## src/rtl/uart_cmd_pkg.sv

```systemverilog
// Shared constants for the UART command transmitter: opcodes, command encodings, FSM states.
// UART_PARITY_EN adds the PARITY state; without it frames are start/8 data/stop.
package uart_cmd_pkg;

    localparam logic [7:0] OPC_RF_WR   = 8'hAA;
    localparam logic [7:0] OPC_RF_RD   = 8'hBB;
    localparam logic [7:0] OPC_ALU_OP  = 8'hCC;
    localparam logic [7:0] OPC_ALU_NOP = 8'hDD;

    localparam logic [1:0] CMD_RF_WR   = 2'b00;
    localparam logic [1:0] CMD_RF_RD   = 2'b01;
    localparam logic [1:0] CMD_ALU_OP  = 2'b10;
    localparam logic [1:0] CMD_ALU_NOP = 2'b11;

    typedef enum logic [2:0] {
        ST_IDLE   = 3'd0,
        ST_START  = 3'd1,
        ST_DATA   = 3'd2,
`ifdef UART_PARITY_EN
        ST_PARITY = 3'd3,
`endif
        ST_STOP   = 3'd4
    } ser_state_t;

    typedef struct packed {
        logic [1:0] typ;
        logic [7:0] addr;
        logic [7:0] wdata;
        logic [7:0] op_a;
        logic [7:0] op_b;
        logic [7:0] fun;
    } cmd_t;

    function automatic logic [1:0] cmd_last_idx(input logic [1:0] typ);
        logic [1:0] r_last;
        case (typ)
            CMD_RF_WR:  r_last = 2'd2;
            CMD_ALU_OP: r_last = 2'd3;
            default:    r_last = 2'd1;
        endcase
        return r_last;
    endfunction

    function automatic logic [7:0] cmd_byte(input cmd_t cmd, input logic [1:0] idx);
        logic [7:0] r_b;
        r_b = 8'h00;
        case (cmd.typ)
            CMD_RF_WR: begin
                case (idx)
                    2'd0:    r_b = OPC_RF_WR;
                    2'd1:    r_b = cmd.addr;
                    default: r_b = cmd.wdata;
                endcase
            end
            CMD_RF_RD:  r_b = (idx == 2'd0) ? OPC_RF_RD : cmd.addr;
            CMD_ALU_OP: begin
                case (idx)
                    2'd0:    r_b = OPC_ALU_OP;
                    2'd1:    r_b = cmd.op_a;
                    2'd2:    r_b = cmd.op_b;
                    default: r_b = cmd.fun;
                endcase
            end
            default:    r_b = (idx == 2'd0) ? OPC_ALU_NOP : cmd.fun;
        endcase
        return r_b;
    endfunction

endpackage

```

## src/rtl/uart_frame_ser.sv

```systemverilog
// One-byte UART frame serializer; every state/line change happens on a TICK edge.
// Takes the next byte from STOP directly (no idle gap); UART_PARITY_EN inserts a parity bit.
module uart_frame_ser
    import uart_cmd_pkg::*;
#(
    parameter bit PAR_TYP = 1'b0
) (
    input  logic       i_clk,
    input  logic       i_rst,
    input  logic       i_tick,
    input  logic       i_load,
    input  logic [7:0] i_byte,
    output logic       o_take,
    output logic       o_done,
    output logic       o_tx
);

    ser_state_t r_state;
    logic [2:0] r_bit_cnt;
    logic [7:0] r_shift;
    logic       r_tx;
    logic       w_boundary;

    assign w_boundary = (r_state == ST_IDLE) || (r_state == ST_STOP);
    assign o_take     = i_tick & i_load & w_boundary;
    assign o_done     = i_tick & ~i_load & (r_state == ST_STOP);
    assign o_tx       = r_tx;

`ifdef UART_PARITY_EN
    logic r_par;

    always_ff @(posedge i_clk) begin
        if (i_rst) begin
            r_par <= 1'b0;
        end else if (o_take) begin
            r_par <= (^i_byte) ^ PAR_TYP;
        end
    end
`else
    logic w_unused_par_typ;
    assign w_unused_par_typ = PAR_TYP;
`endif

    always_ff @(posedge i_clk) begin
        if (i_rst) begin
            r_state   <= ST_IDLE;
            r_bit_cnt <= 3'd0;
            r_shift   <= 8'h00;
            r_tx      <= 1'b1;
        end else if (i_tick) begin
            case (r_state)
                ST_IDLE, ST_STOP: begin
                    r_bit_cnt <= 3'd0;
                    if (i_load) begin
                        r_state <= ST_START;
                        r_shift <= i_byte;
                        r_tx    <= 1'b0;
                    end else begin
                        r_state <= ST_IDLE;
                        r_tx    <= 1'b1;
                    end
                end
                ST_START: begin
                    r_state <= ST_DATA;
                    r_tx    <= r_shift[0];
                    r_shift <= r_shift >> 1;
                end
                ST_DATA: begin
                    // r_bit_cnt counts data bits already on the line; 7 means d7 is showing
                    if (r_bit_cnt == 3'd7) begin
                        r_bit_cnt <= 3'd0;
`ifdef UART_PARITY_EN
                        r_state   <= ST_PARITY;
                        r_tx      <= r_par;
`else
                        r_state   <= ST_STOP;
                        r_tx      <= 1'b1;
`endif
                    end else begin
                        r_bit_cnt <= r_bit_cnt + 3'd1;
                        r_tx      <= r_shift[0];
                        r_shift   <= r_shift >> 1;
                    end
                end
`ifdef UART_PARITY_EN
                ST_PARITY: begin
                    r_state <= ST_STOP;
                    r_tx    <= 1'b1;
                end
`endif
                default: begin
                    r_state <= ST_IDLE;
                    r_tx    <= 1'b1;
                end
            endcase
        end
    end

endmodule

```

## src/rtl/uart_cmd_tx.sv

```systemverilog
// Command sequencer: latches a command in IDLE and streams its opcode/payload bytes as UART frames.
// Start waits for the first TICK after acceptance; DONE pulses once, CMD_READY returns the cycle after (parity: UART_PARITY_EN).
module uart_cmd_tx
    import uart_cmd_pkg::*;
#(
    parameter bit PAR_TYP = 1'b0
) (
    input  logic       i_clk,
    input  logic       i_rst,
    input  logic       i_tick,
    input  logic       i_cmd_valid,
    input  logic [1:0] i_cmd_type,
    input  logic [7:0] i_cmd_addr,
    input  logic [7:0] i_cmd_wdata,
    input  logic [7:0] i_op_a,
    input  logic [7:0] i_op_b,
    input  logic [7:0] i_alu_fun,
    output logic       o_cmd_ready,
    output logic       o_tx_out,
    output logic       o_busy,
    output logic       o_done
);

    cmd_t       r_cmd;
    logic [1:0] r_byte_idx;
    logic       r_all_sent;
    logic       r_ready;
    logic       r_busy;
    logic       r_done;

    logic       w_accept;
    logic       w_load;
    logic       w_take;
    logic       w_frame_done;
    logic [7:0] w_byte;

    assign w_accept = i_cmd_valid & r_ready;
    // Nothing is offered to the serializer until the cycle after acceptance
    assign w_load   = r_busy & ~r_all_sent;
    assign w_byte   = cmd_byte(r_cmd, r_byte_idx);

    uart_frame_ser #(
        .PAR_TYP (PAR_TYP)
    ) u_ser (
        .i_clk  (i_clk),
        .i_rst  (i_rst),
        .i_tick (i_tick),
        .i_load (w_load),
        .i_byte (w_byte),
        .o_take (w_take),
        .o_done (w_frame_done),
        .o_tx   (o_tx_out)
    );

    always_ff @(posedge i_clk) begin
        if (i_rst) begin
            r_cmd      <= '0;
            r_byte_idx <= 2'd0;
            r_all_sent <= 1'b0;
            r_ready    <= 1'b1;
            r_busy     <= 1'b0;
            r_done     <= 1'b0;
        end else begin
            r_done <= 1'b0;
            if (w_accept) begin
                r_cmd      <= '{typ: i_cmd_type, addr: i_cmd_addr, wdata: i_cmd_wdata,
                                op_a: i_op_a, op_b: i_op_b, fun: i_alu_fun};
                r_byte_idx <= 2'd0;
                r_all_sent <= 1'b0;
                r_ready    <= 1'b0;
                r_busy     <= 1'b1;
            end
            if (w_take) begin
                if (r_byte_idx == cmd_last_idx(r_cmd.typ)) begin
                    r_all_sent <= 1'b1;
                end else begin
                    r_byte_idx <= r_byte_idx + 2'd1;
                end
            end
            if (w_frame_done) begin
                r_done <= 1'b1;
            end
            if (r_done) begin
                r_ready <= 1'b1;
                r_busy  <= 1'b0;
            end
        end
    end

    assign o_cmd_ready = r_ready;
    assign o_busy      = r_busy;
    assign o_done      = r_done;

endmodule
```

## config.mk

```make
export PLATFORM = ihp-sg13g2
export DESIGN_NAME = uart_cmd_tx
export DESIGN_NICKNAME = d
export VERILOG_FILES = /design/src/rtl/uart_cmd_pkg.sv /design/src/rtl/uart_frame_ser.sv /design/src/rtl/uart_cmd_tx.sv
export SDC_FILE = /design/constraint.sdc
export NUM_CORES = 1
export LEC_CHECK = 0
export BUFFER_PORTS_ARGS = -buffer_cell sg13g2_buf_2
export CORE_UTILIZATION = 30
export DETAILED_ROUTE_END_ITERATION = 8
export GPL_ROUTABILITY_DRIVEN = 1
export PLACE_DENSITY = 0.58
export RECOVER_POWER = 50
export SYNTH_ARGS = -nofsm -noshare
export SYNTH_HDL_FRONTEND = slang
export SYNTH_HIERARCHICAL = 1
export SYNTH_SLANG_ARGS = --single-unit
```

## constraint.sdc

```tcl
create_clock -name i_clk -period 1.56 [get_ports i_clk]
set_clock_uncertainty 0.15 [all_clocks]
set_input_delay 0.234 -clock i_clk [delete_from_list [all_inputs] [get_ports i_clk]]
set_output_delay 0.234 -clock i_clk [all_outputs]
set_load 0.02 [all_outputs]
```

## Word-level counts from Yosys, hierarchy flattened

Cells that the tools add are included.

- Word-level logic and storage cells: 74
- Bits in registers: 63

- Eq/ne operators: 12
- Mux-type cells: 26
- Reductions and logical operators: 11
- Add/subtract/negate cells: 2
- Bitwise operators: 8

Operators by type and width:

| cell | number |
|---|---|
| case mux 8 bit (3 select lines) | 3 |
| two-way mux 8 bit | 4 |
| case mux 8 bit (2 select lines) | 1 |
| two-way mux 2 bit | 5 |
| case mux 3 bit (3 select lines) | 1 |
| two-way mux 1 bit | 7 |
| bitwise AND 1 bit | 6 |
| equality test 3 bit (second input constant) | 2 |
| two-way mux 3 bit | 2 |
| case mux 3 bit (2 select lines) | 1 |
| equality test 2 x 1 -> 1 bit (second input constant) | 2 |
| equality test 2 bit (second input constant) | 2 |
| logical NOT 2 bit | 2 |
| inequality test 2 x 1 -> 1 bit (second input constant) | 2 |
| case mux 2 bit (2 select lines) | 1 |
| AND reduction 2 bit | 2 |
| AND reduction 4 bit | 1 |
| OR reduction 2 bit | 2 |
| adder 3 x 1 -> 3 bit (second input constant) | 1 |
| equality test 3 x 1 -> 1 bit (second input constant) | 1 |
| equality test 3 x 2 -> 1 bit (second input constant) | 1 |
| logical NOT 3 bit | 1 |
| case mux 1 bit (3 select lines) | 1 |
| nonzero test 3 bit | 1 |
| other kinds (6) | 7 |

## Logic depth before layout (Yosys ltp)

Gate-level depths: netlist (run 1).

- Depth after elaboration: 9
- Mapped depth: 8
- Gate-level depth less buffers: 7

## Modules after synthesis

Netlist (run 1), hierarchy kept.

Modules (own cells, without submodules):

| module | cells each | times used | area each (um2) |
|---|---|---|---|
| uart_cmd_tx | 302 | 1 | 4573.8 |
| uart_frame_ser | 104 | 1 | 1647.1 |

## Worst setup path before layout (run 1)

No wires, ideal clock.

- Path kind: reg-to-reg
- From: register u_ser.r_state[0]
- To: register r_byte_idx[1]
- Data required time: 1284 ps
- Setup time: 126 ps
- Setup slack: 357 ps
- Arrival: 927 ps
- Cell stages (with the launch flop): 8
- Buffers on the path: 0
- Cells stage by stage: dfrbpq_1 -> nand2b_1 -> nor2_1 -> and2_1 -> nand3b_1 -> o21ai_1 -> a221oi_1 -> a21oi_1

- Cells in the longest elaborated chain, start to end: 4

RTL lines:

| element | line | text |
|---|---|---|
| from (decl) | uart_frame_ser.sv:18 | `ser_state_t r_state;` |
| from (signal assigned) | uart_frame_ser.sv:46 | `r_state <= ST_IDLE;` |
| from (signal assigned) | uart_frame_ser.sv:55 | `r_state <= ST_START;` |
| from (signal assigned) | uart_frame_ser.sv:59 | `r_state <= ST_IDLE;` |
| equality test 3 bit or logical NOT 3 bit (tied branches) | uart_frame_ser.sv:24 | `assign w_boundary = (r_state == ST_IDLE) \|\| (r_state == ST_STOP);` |
| logical OR 1 bit * | uart_frame_ser.sv:24 |  |
| bitwise AND 1 bit * | uart_frame_ser.sv:25 | `assign o_take = i_tick & i_load & w_boundary;` |
| via w_take | uart_cmd_tx.sv:33 | `logic w_take;` |
| two-way mux 2 bit * | uart_cmd_tx.sv:73 | `if (w_take) begin` |
| to (signal assigned) | uart_cmd_tx.sv:77 | `r_byte_idx <= r_byte_idx + 2'd1;` |
| to (decl) | uart_cmd_tx.sv:25 | `logic [1:0] r_byte_idx;` |

Mark *: on every way through the listed nets, which the timed path passes. The rest lies on a longest branch.
A chain may end at the register's enable or synchronous reset.

## Worst setup path after layout (run 1)

- From: input port i_cmd_valid
- To: register r_cmd[16] (netlist name)

- Cells in the longest elaborated chain, start to end: 1

RTL lines:

| element | line | text |
|---|---|---|
| from (decl) | uart_cmd_tx.sv:11 | `input logic i_cmd_valid,` |
| bitwise AND 1 bit | uart_cmd_tx.sv:37 | `assign w_accept = i_cmd_valid & r_ready;` |
| to (signal assigned) | uart_cmd_tx.sv:66 | `r_cmd <= '{typ: i_cmd_type, addr: i_cmd_addr, wdata: i_cmd_wdata,` |
| to (decl) | uart_cmd_tx.sv:24 | `cmd_t r_cmd;` |

No other way between the ends.

==> results.md, run 1 <==
* Worst Hold Depth at 3
* CORE AREA at roughly 0.02 mm²
* Rows at 37
* Max Slew Vio Count at 0
* CP Buf/Inv Count at 4
* PortBufs at just under 50
* H-tree Lvls at 4
* CTS Root Cell: buf_8
* R2R Setup Slk at about 170 ps
* Post-synth top area cell: dfrbpq_1
* Layout fillers at approximately 1,200
* Crit path largest cell delay at 360 ps
* Die X at 179.0 µm
* Worst skew pair latency at 300 ps
* Sequential area share after synthesis at 0.4961
* ANT nets after route at 0
* Die Y at approximately 180 µm
* CP endpoint kind: flop
* DP Area at 0.007105 mm²
* Share of post-route cells with drive strength above 1 at 0.1178
* Post-CTS setup buffers at 0
* Leakage at approximately 780 nW
* Synth cell types at 31
* Vias in the first global route at 3,332
* Clk buf depth at 2
* Largest cells by area after synthesis: dfrbpq_1 (50%), nand2_1 (11%), a21oi_1 (9.0%)
* Peak supply drop at about 4900 µV
* Gr ovfl total at 0
* Cell depth of the worst flop-to-flop path at 7
* Post-synth top area share at 0.4961
* Simple-gate share of the synthesized area at 0.2246
* Syn Inst Count at 406
* XOR/XNOR Fraction of Synth Area at 0.004667
* Setup TNS Final at 0 ps
* Critical path fanouts, max at 8
* Post-DP HPWL at a little under 10,000 µm
* Io pins at 50
* Synthesis-stage register bit count at 63
* Storage cell area at 0.003086 mm²
* Slew Limit Headroom at 0.8956
* Area of the multi-input gates at 0.002633 mm²
* Synthesized area per cell at 15.32 µm²
* Drt pass-1 iters at 4
* CP startpoint kind: input port
* GPL Wtd Cong at 0.4939
* CP dominant cell by count: buf_1
* Vias per Instance at 5.288
* N_diodes at 0
* Critical path, cell by cell: dlygate4sd3_1 -> buf_1 -> nand2_1 -> buf_1 -> buf_1 -> nand2_1 -> a21oi_1
* Final WL at roughly 13,000 µm
* RR Startpoint: r_byte_idx[1]
* Worst Hold Path EP: u_ser/r_bit_cnt[0]
* Slew @ Worst Pin at 261.9 ps
* R2R Path End: u_ser/r_shift[4]
* RSZ-0062 raised after global routing: no
* Slowest CP cell: dlygate4sd3_1
* Synthesized area at 0.006222 mm²
* Required @ worst endpoint at 1580 ps
* Worst path depth at 7
* First-pass GRT wire length at 20,340 µm
* Setup violators final at 0
* All-layer global routing usage at 0.05641
* Area grow syn2layout at 37.30%
* Period utilisation layout at 0.9039
* Status: finished, violations left
* Initial antenna violation count at 0
* Critical setup path kind: input port to flop
* Max-cap violations at 0
* Tapcell count at 0
* Post-route minimum period at 1410 ps
* Per-cell routed wire length at 21.10 µm
* F_max at 709.2 MHz
* Critical path's top delay family: buffers and inverters
* Hold Path Class: input port to flop
* Clk slew on worst S/H paths at 30 ps
* Die Area at about 0.032 mm²
* HP Start: i_tick
* Largest family of logic cells by synthesized area: simple AND/OR/NAND/NOR gates
* Detailed Route Iter0 Violations at 146
* Post-synthesis compound-gate area fraction at 0.1851
* Failing checks: fanout limit
* DRC at 0
* Vias at 3,141
* Arrival @ worst endpoint at approximately 1400 ps
* Fin area at 0.008542 mm²
* CTS buffer count at 17
* Max-fanout violation count at 1
* Final hold viol count at 0
* Initial Util at 0.3100
* Nets at between 600 and 700
* Multiplexer share of the synthesized area at 0.008750
* TritonCTS clock tree: done
* Pwr dens at 564.0 mW/mm²
* Top FF cell, synth: dfrbpq_1
* Ys Warns at 4
* Clock sink count at 63
* Largest net degree at the start of global routing at 17
-- worst reg2reg max path: cells and delay by family (launching register included) --
family	cells	stage delay [ps]
AOI/OAI and AO/OA	3	450
and+or+nand+nor	3	240
DFF	1	230
buffers and inverters	1	180
-- cell families after synthesis --
group / count (synthesis)
simple gates: 171
xor+xnor: 2
mux: 3
flops: 63
other cells: 2
buf+inv: 50
compound gates: 115
-- synthesized netlist by cell type (3+ instances only) --
library cell,number
nand4_1,4
nor2_1,13
a21oi_1,62
nand2b_1,18
and2_1,6
a221oi_1,11
buf_4,6
nand3b_1,3
or2_1,3
a21o_1,5
dfrbpq_1,63
a22oi_1,17
o21ai_1,20
mux2_1,3
nor4_1,3
buf_1,17
nand2_1,98
nand3_1,4
buf_2,4
nor2b_1,9
inv_1,19
-- cell type report --
type,instances,share of cell area
Sequential cell,63,0.3613
Multi-Input combinational cell,291,0.3082
Timing Repair Buffer,140,0.1765
Clock buffer,17,0.08772
Tie cell,63,0.05353
Inverter,19,0.01211
Clock inverter,1,0.0006372
-- per-layer routing --
metal	wire (µm)	part of all wire	global-route usage	up-vias
Metal1	-	-	-	1741
Metal2	6962	0.56	0.1411	1360
Metal3	5452	0.43	0.08973	36
Metal4	106	0.0085	0	4
Metal5	15	0.0012	0	-
-- sequential cells by signal, indices dropped and copies added, names as in the netlist, 2 cells and up --
signal and flops:
u_ser/r_state 3, u_ser/r_shift 8, r_byte_idx 2, u_ser/r_bit_cnt 3, r_cmd 42
-- cell usage in the layout, fill, tap and decap left out --
master,count
buf_4,1
buf_16,16
mux2_1,3
a221oi_1,11
or3_1,1
nor2_1,13
dfrbpq_1,63
a22oi_1,17
a21oi_1,62
tiehi,63
dlygate4sd3_1,44
buf_8,1
and3_1,2
inv_1,20
or2_1,3
nand2b_1,18
buf_2,47
o21ai_1,20
nor2b_1,9
nor2b_2,2
or2_2,1
xnor2_1,2
nor3_1,2
nand4_1,4
nand3_1,4
a21o_1,5
nor2_2,2
and2_1,6
buf_1,48
nand3b_1,3
nor4_1,3
nand2_1,98
-- where the power goes --
part           internal (W)  switching, W
clock               0.00153      0.000585
sequential          0.00229     0.0000381
combinational      0.000187      0.000185
total               0.00401      0.000808
-- metrics by stage --
stage               std cells  hold slack [ps]  utilization  power [W]  setup WS [ps]
floorplan                 467            122.4            -   0.002541          357.1
global placement          532            137.4       0.3540   0.002652          200.0
detailed placement        532            142.2       0.3540   0.002656          188.5
CTS                       594            10.64       0.4274   0.004870          163.9
global route              594            29.64       0.4256   0.004989          22.70
finish                    594            30.01       0.4256   0.004818          150.0
-- how the worst max path moves through the flow --
stage / endpoint / startpoint
global route: r_cmd[17] / i_cmd_valid
global placement: u_ser/r_shift[2] / o_busy
finish: r_cmd[16] / i_cmd_valid
CTS: u_ser/r_shift[4] / r_byte_idx[1]
detailed placement: u_ser/r_shift[4] / r_byte_idx[1]
floorplan: r_byte_idx[1] / u_ser/r_state[0]
-- what timing repair did --
item / in CTS / in global routing
endpoints found under the hold margin: 43 / 0
resized for setup: 0 / 0
hold buffers: 44 / 0
Power figures use the tool's default switching activity.
==> inputs of run 2 (changes only) <==
--- a/config.mk
+++ b/config.mk
@@ -9,6 +9,7 @@
 export CORE_UTILIZATION = 30
 export DETAILED_ROUTE_END_ITERATION = 8
 export GPL_ROUTABILITY_DRIVEN = 1
+export HOLD_SLACK_MARGIN = 0.06
 export PLACE_DENSITY = 0.58
 export RECOVER_POWER = 50
 export SYNTH_ARGS = -nofsm -noshare
==> run 2 against run 1 <==
  * The flow still finishes with violations (fanout limit)
  * Total power barely moved
  * Cell count is 0.17% higher
  * Via count rose by 0.32%
  * Flip-flop and latch count stayed put
  * Register-to-register slack hardly changed
  * Clock power about the same
  * Die area stayed put
  * Combinational power is essentially flat
  * Sequential share of layout area shrank 0.061 points
  * Setup slack worse by 6.7 ps
  * Critical endpoint is now u_ser/r_shift[3]
==> results.md, run 2 (synthesis results as in run 1) <==
* Status: finished, violations left
* Failing checks: fanout limit
* F_max at 705.8 MHz
* GR Util Metal2 at 0.1411
* Commonest non-fill, non-tap cell in the layout: nand2_1
* Area grow syn2layout at 37.53%
* Most flops, register: r_cmd
* Max-cap violations at 0
* Clk slew on worst S/H paths at 30 ps
* Die X at 179.0 µm
* Clock sink count at 63
* Slew Limit Headroom at 0.8976
* Io pins at 50
* CORE AREA at 0.02007 mm²
* Die Y at between 150 and 200 µm
* Nets at 642
* CP startpoint kind: input port
* Initial Util at 0.3100
* Share of post-route cells with drive strength above 1 at 0.1160
* GPL Wtd Cong at 0.4939
* Vias per Instance at 5.296
* Metal3 wire len at 5461 µm
* GR peak layer: Metal2
* CP Buf/Inv Count at 3
* Period utilisation layout at 0.9082
* Vias in the first global route at 3,338
* Rows at 37
* Pwr dens at around 560 mW/mm²
* Critical path's top delay family: buffers and inverters
* DRC at 0
* R2R Setup Slk at approximately 170 ps
* Die Area at 0.03204 mm²
* CTS resizes at 0
* Worst skew pair latency at about 300 ps
* RSZ-0062 raised after global routing: no
* Slew @ Worst Pin at 256.7 ps
* All-layer global routing usage at 0.05644
* Critical path, cell by cell: dlygate4sd3_1 -> buf_2 -> nor2b_1 -> o21ai_1 -> buf_1 -> a22oi_1 -> a221oi_1
* RR Startpoint: r_byte_idx[1]
* First-pass GRT wire length at around 20,000 µm
* Largest net degree at the start of global routing at 17
* Vias at roughly 3,200
* Per-cell routed wire length at 21.12 µm
* Post-DP HPWL at 9858 µm
* Metal4 WL at 177 µm
* Max-fanout violation count at 1
* Crit path largest cell delay at 360 ps
* Critical setup path kind: input port to flop
* R2R Path End: u_ser/r_shift[4]
* Setup TNS Final at 0 ps
* Slowest CP cell: dlygate4sd3_1
* Arrival @ worst endpoint at 1410 ps
* Max Slew Vio Count at 0
* Setup violators final at 0
* HP Start: r_cmd[30]
* Biggest regs: r_cmd: 42 flops, u_ser/r_shift: 8 flops
* Most frequent cells in the layout: nand2_1 (98), dfrbpq_1 (63), tiehi (63)
* CP endpoint kind: flop
* Worst Hold Depth at 2
* Metal2 Wirelength at around 7000 µm
* H-tree Lvls at 4
* Drt pass-1 iters at 4
* Hold Path Class: flop to flop
* Post-CTS setup buffers at 0
* Worst Hold Path EP: r_cmd[30]
* Final WL at around 13,000 µm
* Tapcell count at 0
* Metal3 Use GR at 0.08984
* Peak supply drop at ~4900 µV
* Post-route minimum period at 1417 ps
* CTS Root Cell: buf_8
* Initial antenna violation count at 0
* Final hold viol count at 0
* Cell depth of the worst flop-to-flop path at 7
* TritonCTS clock tree: done
* Leakage at 775.6 nW
* Detailed Route Iter0 Violations at 165
* Critical path fanouts, max at 7
* Metal4 Use GR at 0
* CTS buffer count at 17
* Gr ovfl total at 0
* Total Power at 0.004821 W
* Required @ worst endpoint at 1550 ps
* Number of flip-flops in the largest register at 42
* ANT nets after route at 0
* N_diodes at 0
* PortBufs at a little under 50
* Clk buf depth at 2
-- run 2: changes by cell type in the layout (fill, tap and decap cells not counted), sizes merged --
cell         previous run  this run
dlygate4sd3            44        45
-- run 2: cell type report --
cell class	count	area [µm²]
Clock inverter	1	5.443
Multi-Input combinational cell	291	2633
Timing Repair Buffer	141	1522
Inverter	19	103.4
Clock buffer	17	749.3
Tie cell	63	457.2
Sequential cell	63	3086
Fill cell	1230	11520
-- run 2: worst max-delay path by stage --
| stage | from | endpoint | slack (ps) | depth (start not counted) |
|---|---|---|---|---|
| final | i_tick | u_ser/r_shift[3] | 140 | 7 |
| after global routing | i_cmd_valid | r_cmd[17] | 20 | 7 |
| after CTS | r_byte_idx[1] | u_ser/r_shift[4] | 160 | 7 |
| after detailed placement | r_byte_idx[1] | u_ser/r_shift[4] | 190 | 7 |
| after global placement | o_busy | u_ser/r_shift[2] | 200 | 6 |
| after floorplan | u_ser/r_state[0] | r_byte_idx[1] | 360 | 7 |
-- run 2: tightest hold or removal path: stages (launching register included) --
cell,delay (ps)
dfrbpq_1,170
nand2_1,30
a21oi_1,50
-- run 2: stage by stage --
stage                     worst slack [ps]  cells  hold WS (ps)  cell area [µm²]  utilization
after CTS                            163.9    595         149.8             8595       0.4282
final                                143.3    595         147.5             8557       0.4263
after floorplan                      357.1    467         122.4             6664            -
after global routing                 23.57    595         156.6             8557       0.4263
after global placement               200.0    532         137.4             7105       0.3540
after detailed placement             188.5    532         142.2             7105       0.3540
-- run 2: timing repair --
action	in CTS	in global routing
setup endpoints to repair	0	0
endpoints found under the hold margin	46	0
hold buffers	45	0
-- run 2: routing by layer --
| metal | vias to the layer above | part of all wire |
|---|---|---|
| Metal2 | 1359 | 0.55 |
| Metal1 | 1742 | - |
| Metal5 | - | 0.0012 |
| Metal3 | 46 | 0.43 |
| Metal4 | 4 | 0.014 |
-- run 2: where the power goes --
part / internal, W / switching [W]
sequential: 0.00229 / 0.0000379
clock: 0.00153 / 0.000588
combinational: 0.000188 / 0.000185
==> inputs of run 3 (changes only) <==
--- a/config.mk
+++ b/config.mk
@@ -10,7 +10,7 @@
 export DETAILED_ROUTE_END_ITERATION = 8
 export GPL_ROUTABILITY_DRIVEN = 1
 export HOLD_SLACK_MARGIN = 0.06
-export PLACE_DENSITY = 0.58
+export PLACE_DENSITY = 0.53
 export RECOVER_POWER = 50
 export SYNTH_ARGS = -nofsm -noshare
 export SYNTH_HDL_FRONTEND = slang
==> run 3 against run 2 <==
  * The run still ends with fanout limit unresolved
  * Utilization fell by 0.072 points
  * Sequential share of layout area rose by 0.061 points
  * Non-clock buffer count fell by 2
  * Die area did not move
  * Critical path type unchanged
  * Largest cell class unchanged
==> results.md, run 3 (synthesis results as in run 1) <==
* Status: finished, violations left
* Failing checks: fanout limit
* P_int at ~0.004 W
* Arrival @ worst endpoint at 1460 ps
* Number of flip-flops in the largest register at 42
* Area of the multi-input gates at 0.002633 mm²
* Setup violators final at 0
* Worst skew pair latency at 300 ps
* Setup TNS Final at 0 ps
* TritonCTS clock tree: done
* Sw Share at 0.1674
* CORE AREA at ~0.020 mm²
* DRC at 0
* Die Y at roughly 180 µm
* Total Power at between 0.004 and 0.005 W
* Metal4 WL at 155 µm
* CP startpoint kind: input port
* Sequential Power Share at 0.483
* Max Slew Vio Count at 0
* H-tree Lvls at 4
* Gate power share at 0.077
* Vias at about 3,100
* Post-CTS setup buffers at 0
* Hold Path Class: flop to flop
* Slew Limit Headroom at 0.8814
* DP Area at 0.007058 mm²
* Vias per Instance at 5.302
* Layout fillers at 1,249
* Initial Util at 0.3100
* Max-fanout violation count at 1
* Final hold viol count at 0
* CTS buffer count at 17
* First-pass GRT wire length at 20,330 µm
* Net Sw Power at roughly 0.00081 W
* Final WL at 12,570 µm
* Gr ovfl total at 0
* Commonest non-fill, non-tap cell in the layout: nand2_1
* Pwr dens at 563.6 mW/mm²
* Biggest regs: r_cmd: 42 flops, u_ser/r_shift: 8 flops
* Critical path fanouts, max at 6
* Max-cap violations at 0
* Clk slew on worst S/H paths at around 30 ps
* PortBufs at 49
* RSZ-0062 raised after global routing: no
* GPL Wtd Cong at roughly 0.49
* Detailed Route Iter0 Violations at 128
* Slew @ Worst Pin at around 300 ps
* Clock power share at 0.439
* Metal2 Wirelength at 6797 µm
* Most flops, register: r_cmd
* Fin util at 0.4256
* Metal3 Use GR at 0.09006
* Required @ worst endpoint at 1590 ps
* Clock sink count at between 60 and 70
* Largest net degree at the start of global routing at 17
* Drt pass-1 iters at 4
* ANT nets after route at 0
* GR peak layer: Metal2
* N_diodes at 0
* GR Util Metal2 at 0.1416
* Per-cell routed wire length at 21.20 µm
* Io pins at 50
* Die Area at roughly 0.032 mm²
* Post-route minimum period at 1436 ps
* Rows at 37
* Peak supply drop at 9641 µV
* Clk buf depth at 2
* Tapcell count at 0
* All-layer global routing usage at 0.05660
* Die X at ~180 µm
* Nets at 640
* Area grow syn2layout at 37.30%
* Most frequent cells in the layout: nand2_1 (98), dfrbpq_1 (63), tiehi (63)
* Period utilisation layout at 0.9206
* F_max at 696.3 MHz
* Storage cell area at between 0.003 and 0.004 mm²
* Metal3 wire len at about 5600 µm
* Fin area at 0.008542 mm²
* Metal4 Use GR at 0
* Critical setup path kind: input port to flop
* CP endpoint kind: flop
* CTS Root Cell: buf_8
* Leakage at 769.9 nW
* Initial antenna violation count at 0
* Post-DP HPWL at 9796 µm
* Share of post-route cells with drive strength above 1 at 0.1130
* Vias in the first global route at 3,289
==> run 3: cell count changes in the layout (fill, tap and decap cells not counted), sizes merged <==
cell         delta
dlygate4sd3     +1
buf             -3
==> run 3: layer usage <==
layer | up-vias | share of wire
Metal5 | - | 0
Metal4 | 0 | 0.012
Metal2 | 1367 | 0.54
Metal3 | 39 | 0.45
Metal1 | 1738 | -
==> run 3: critical path, cell delays in order <==
cell,delay (ps)
dlygate4sd3_1,340
buf_2,110
nand2b_1,80
buf_1,130
o21ai_1,110
a21oi_1,70
dlygate4sd3_1,380
==> run 3: layout make-up <==
class | count | area share
sequential | 63 | 0.3613
clock inverter | 1 | 0.0006372
clock buffer | 17 | 0.08772
tie | 63 | 0.05353
inverter | 19 | 0.01211
multi-input combinational | 291 | 0.3082
timing repair buffer | 139 | 0.1765
==> run 3: final timing paths <==
kind	startpoint	endpoint	slack, ps	cells past startpoint
setup / recovery	i_tick	u_ser/r_bit_cnt[0]	120	7
hold / removal	r_cmd[10]	r_cmd[10]	150	2
setup reg to reg	o_busy	u_ser/r_shift[5]	180	6
hold reg to reg	r_cmd[10]	r_cmd[10]	150	2
==> run 3: power by group through the flow <==
stage | sequential [W] | clock (W) | combinational (W)
after floorplan | 0.00233 | 0 | 0.000210
after global routing | 0.00233 | 0.00222 | 0.000420
after global placement | 0.00235 | 0 | 0.000305
after CTS | 0.00233 | 0.00215 | 0.000375
final | 0.00233 | 0.00212 | 0.000372
after detailed placement | 0.00235 | 0 | 0.000306
==> run 3: timing repair <==
| item | 4_1_cts | 5_1_grt |
|---|---|---|
| hold buffers | 46 | 0 |
| resized for setup | 0 | 0 |
| endpoints found under the setup margin | 0 | 0 |
| endpoints found under the hold margin | 48 | 0 |
==> run 3: through the flow <==
stage / worst slack [ps] / hold WS [ps] / cells
CTS: 144.8 / 148.9 / 593
floorplan: 357.1 / 122.4 / 467
detailed placement: 211.6 / 141.4 / 529
global route: 41.24 / 160.8 / 593
finish: 123.9 / 147.3 / 593
global placement: 204.5 / 139.4 / 529
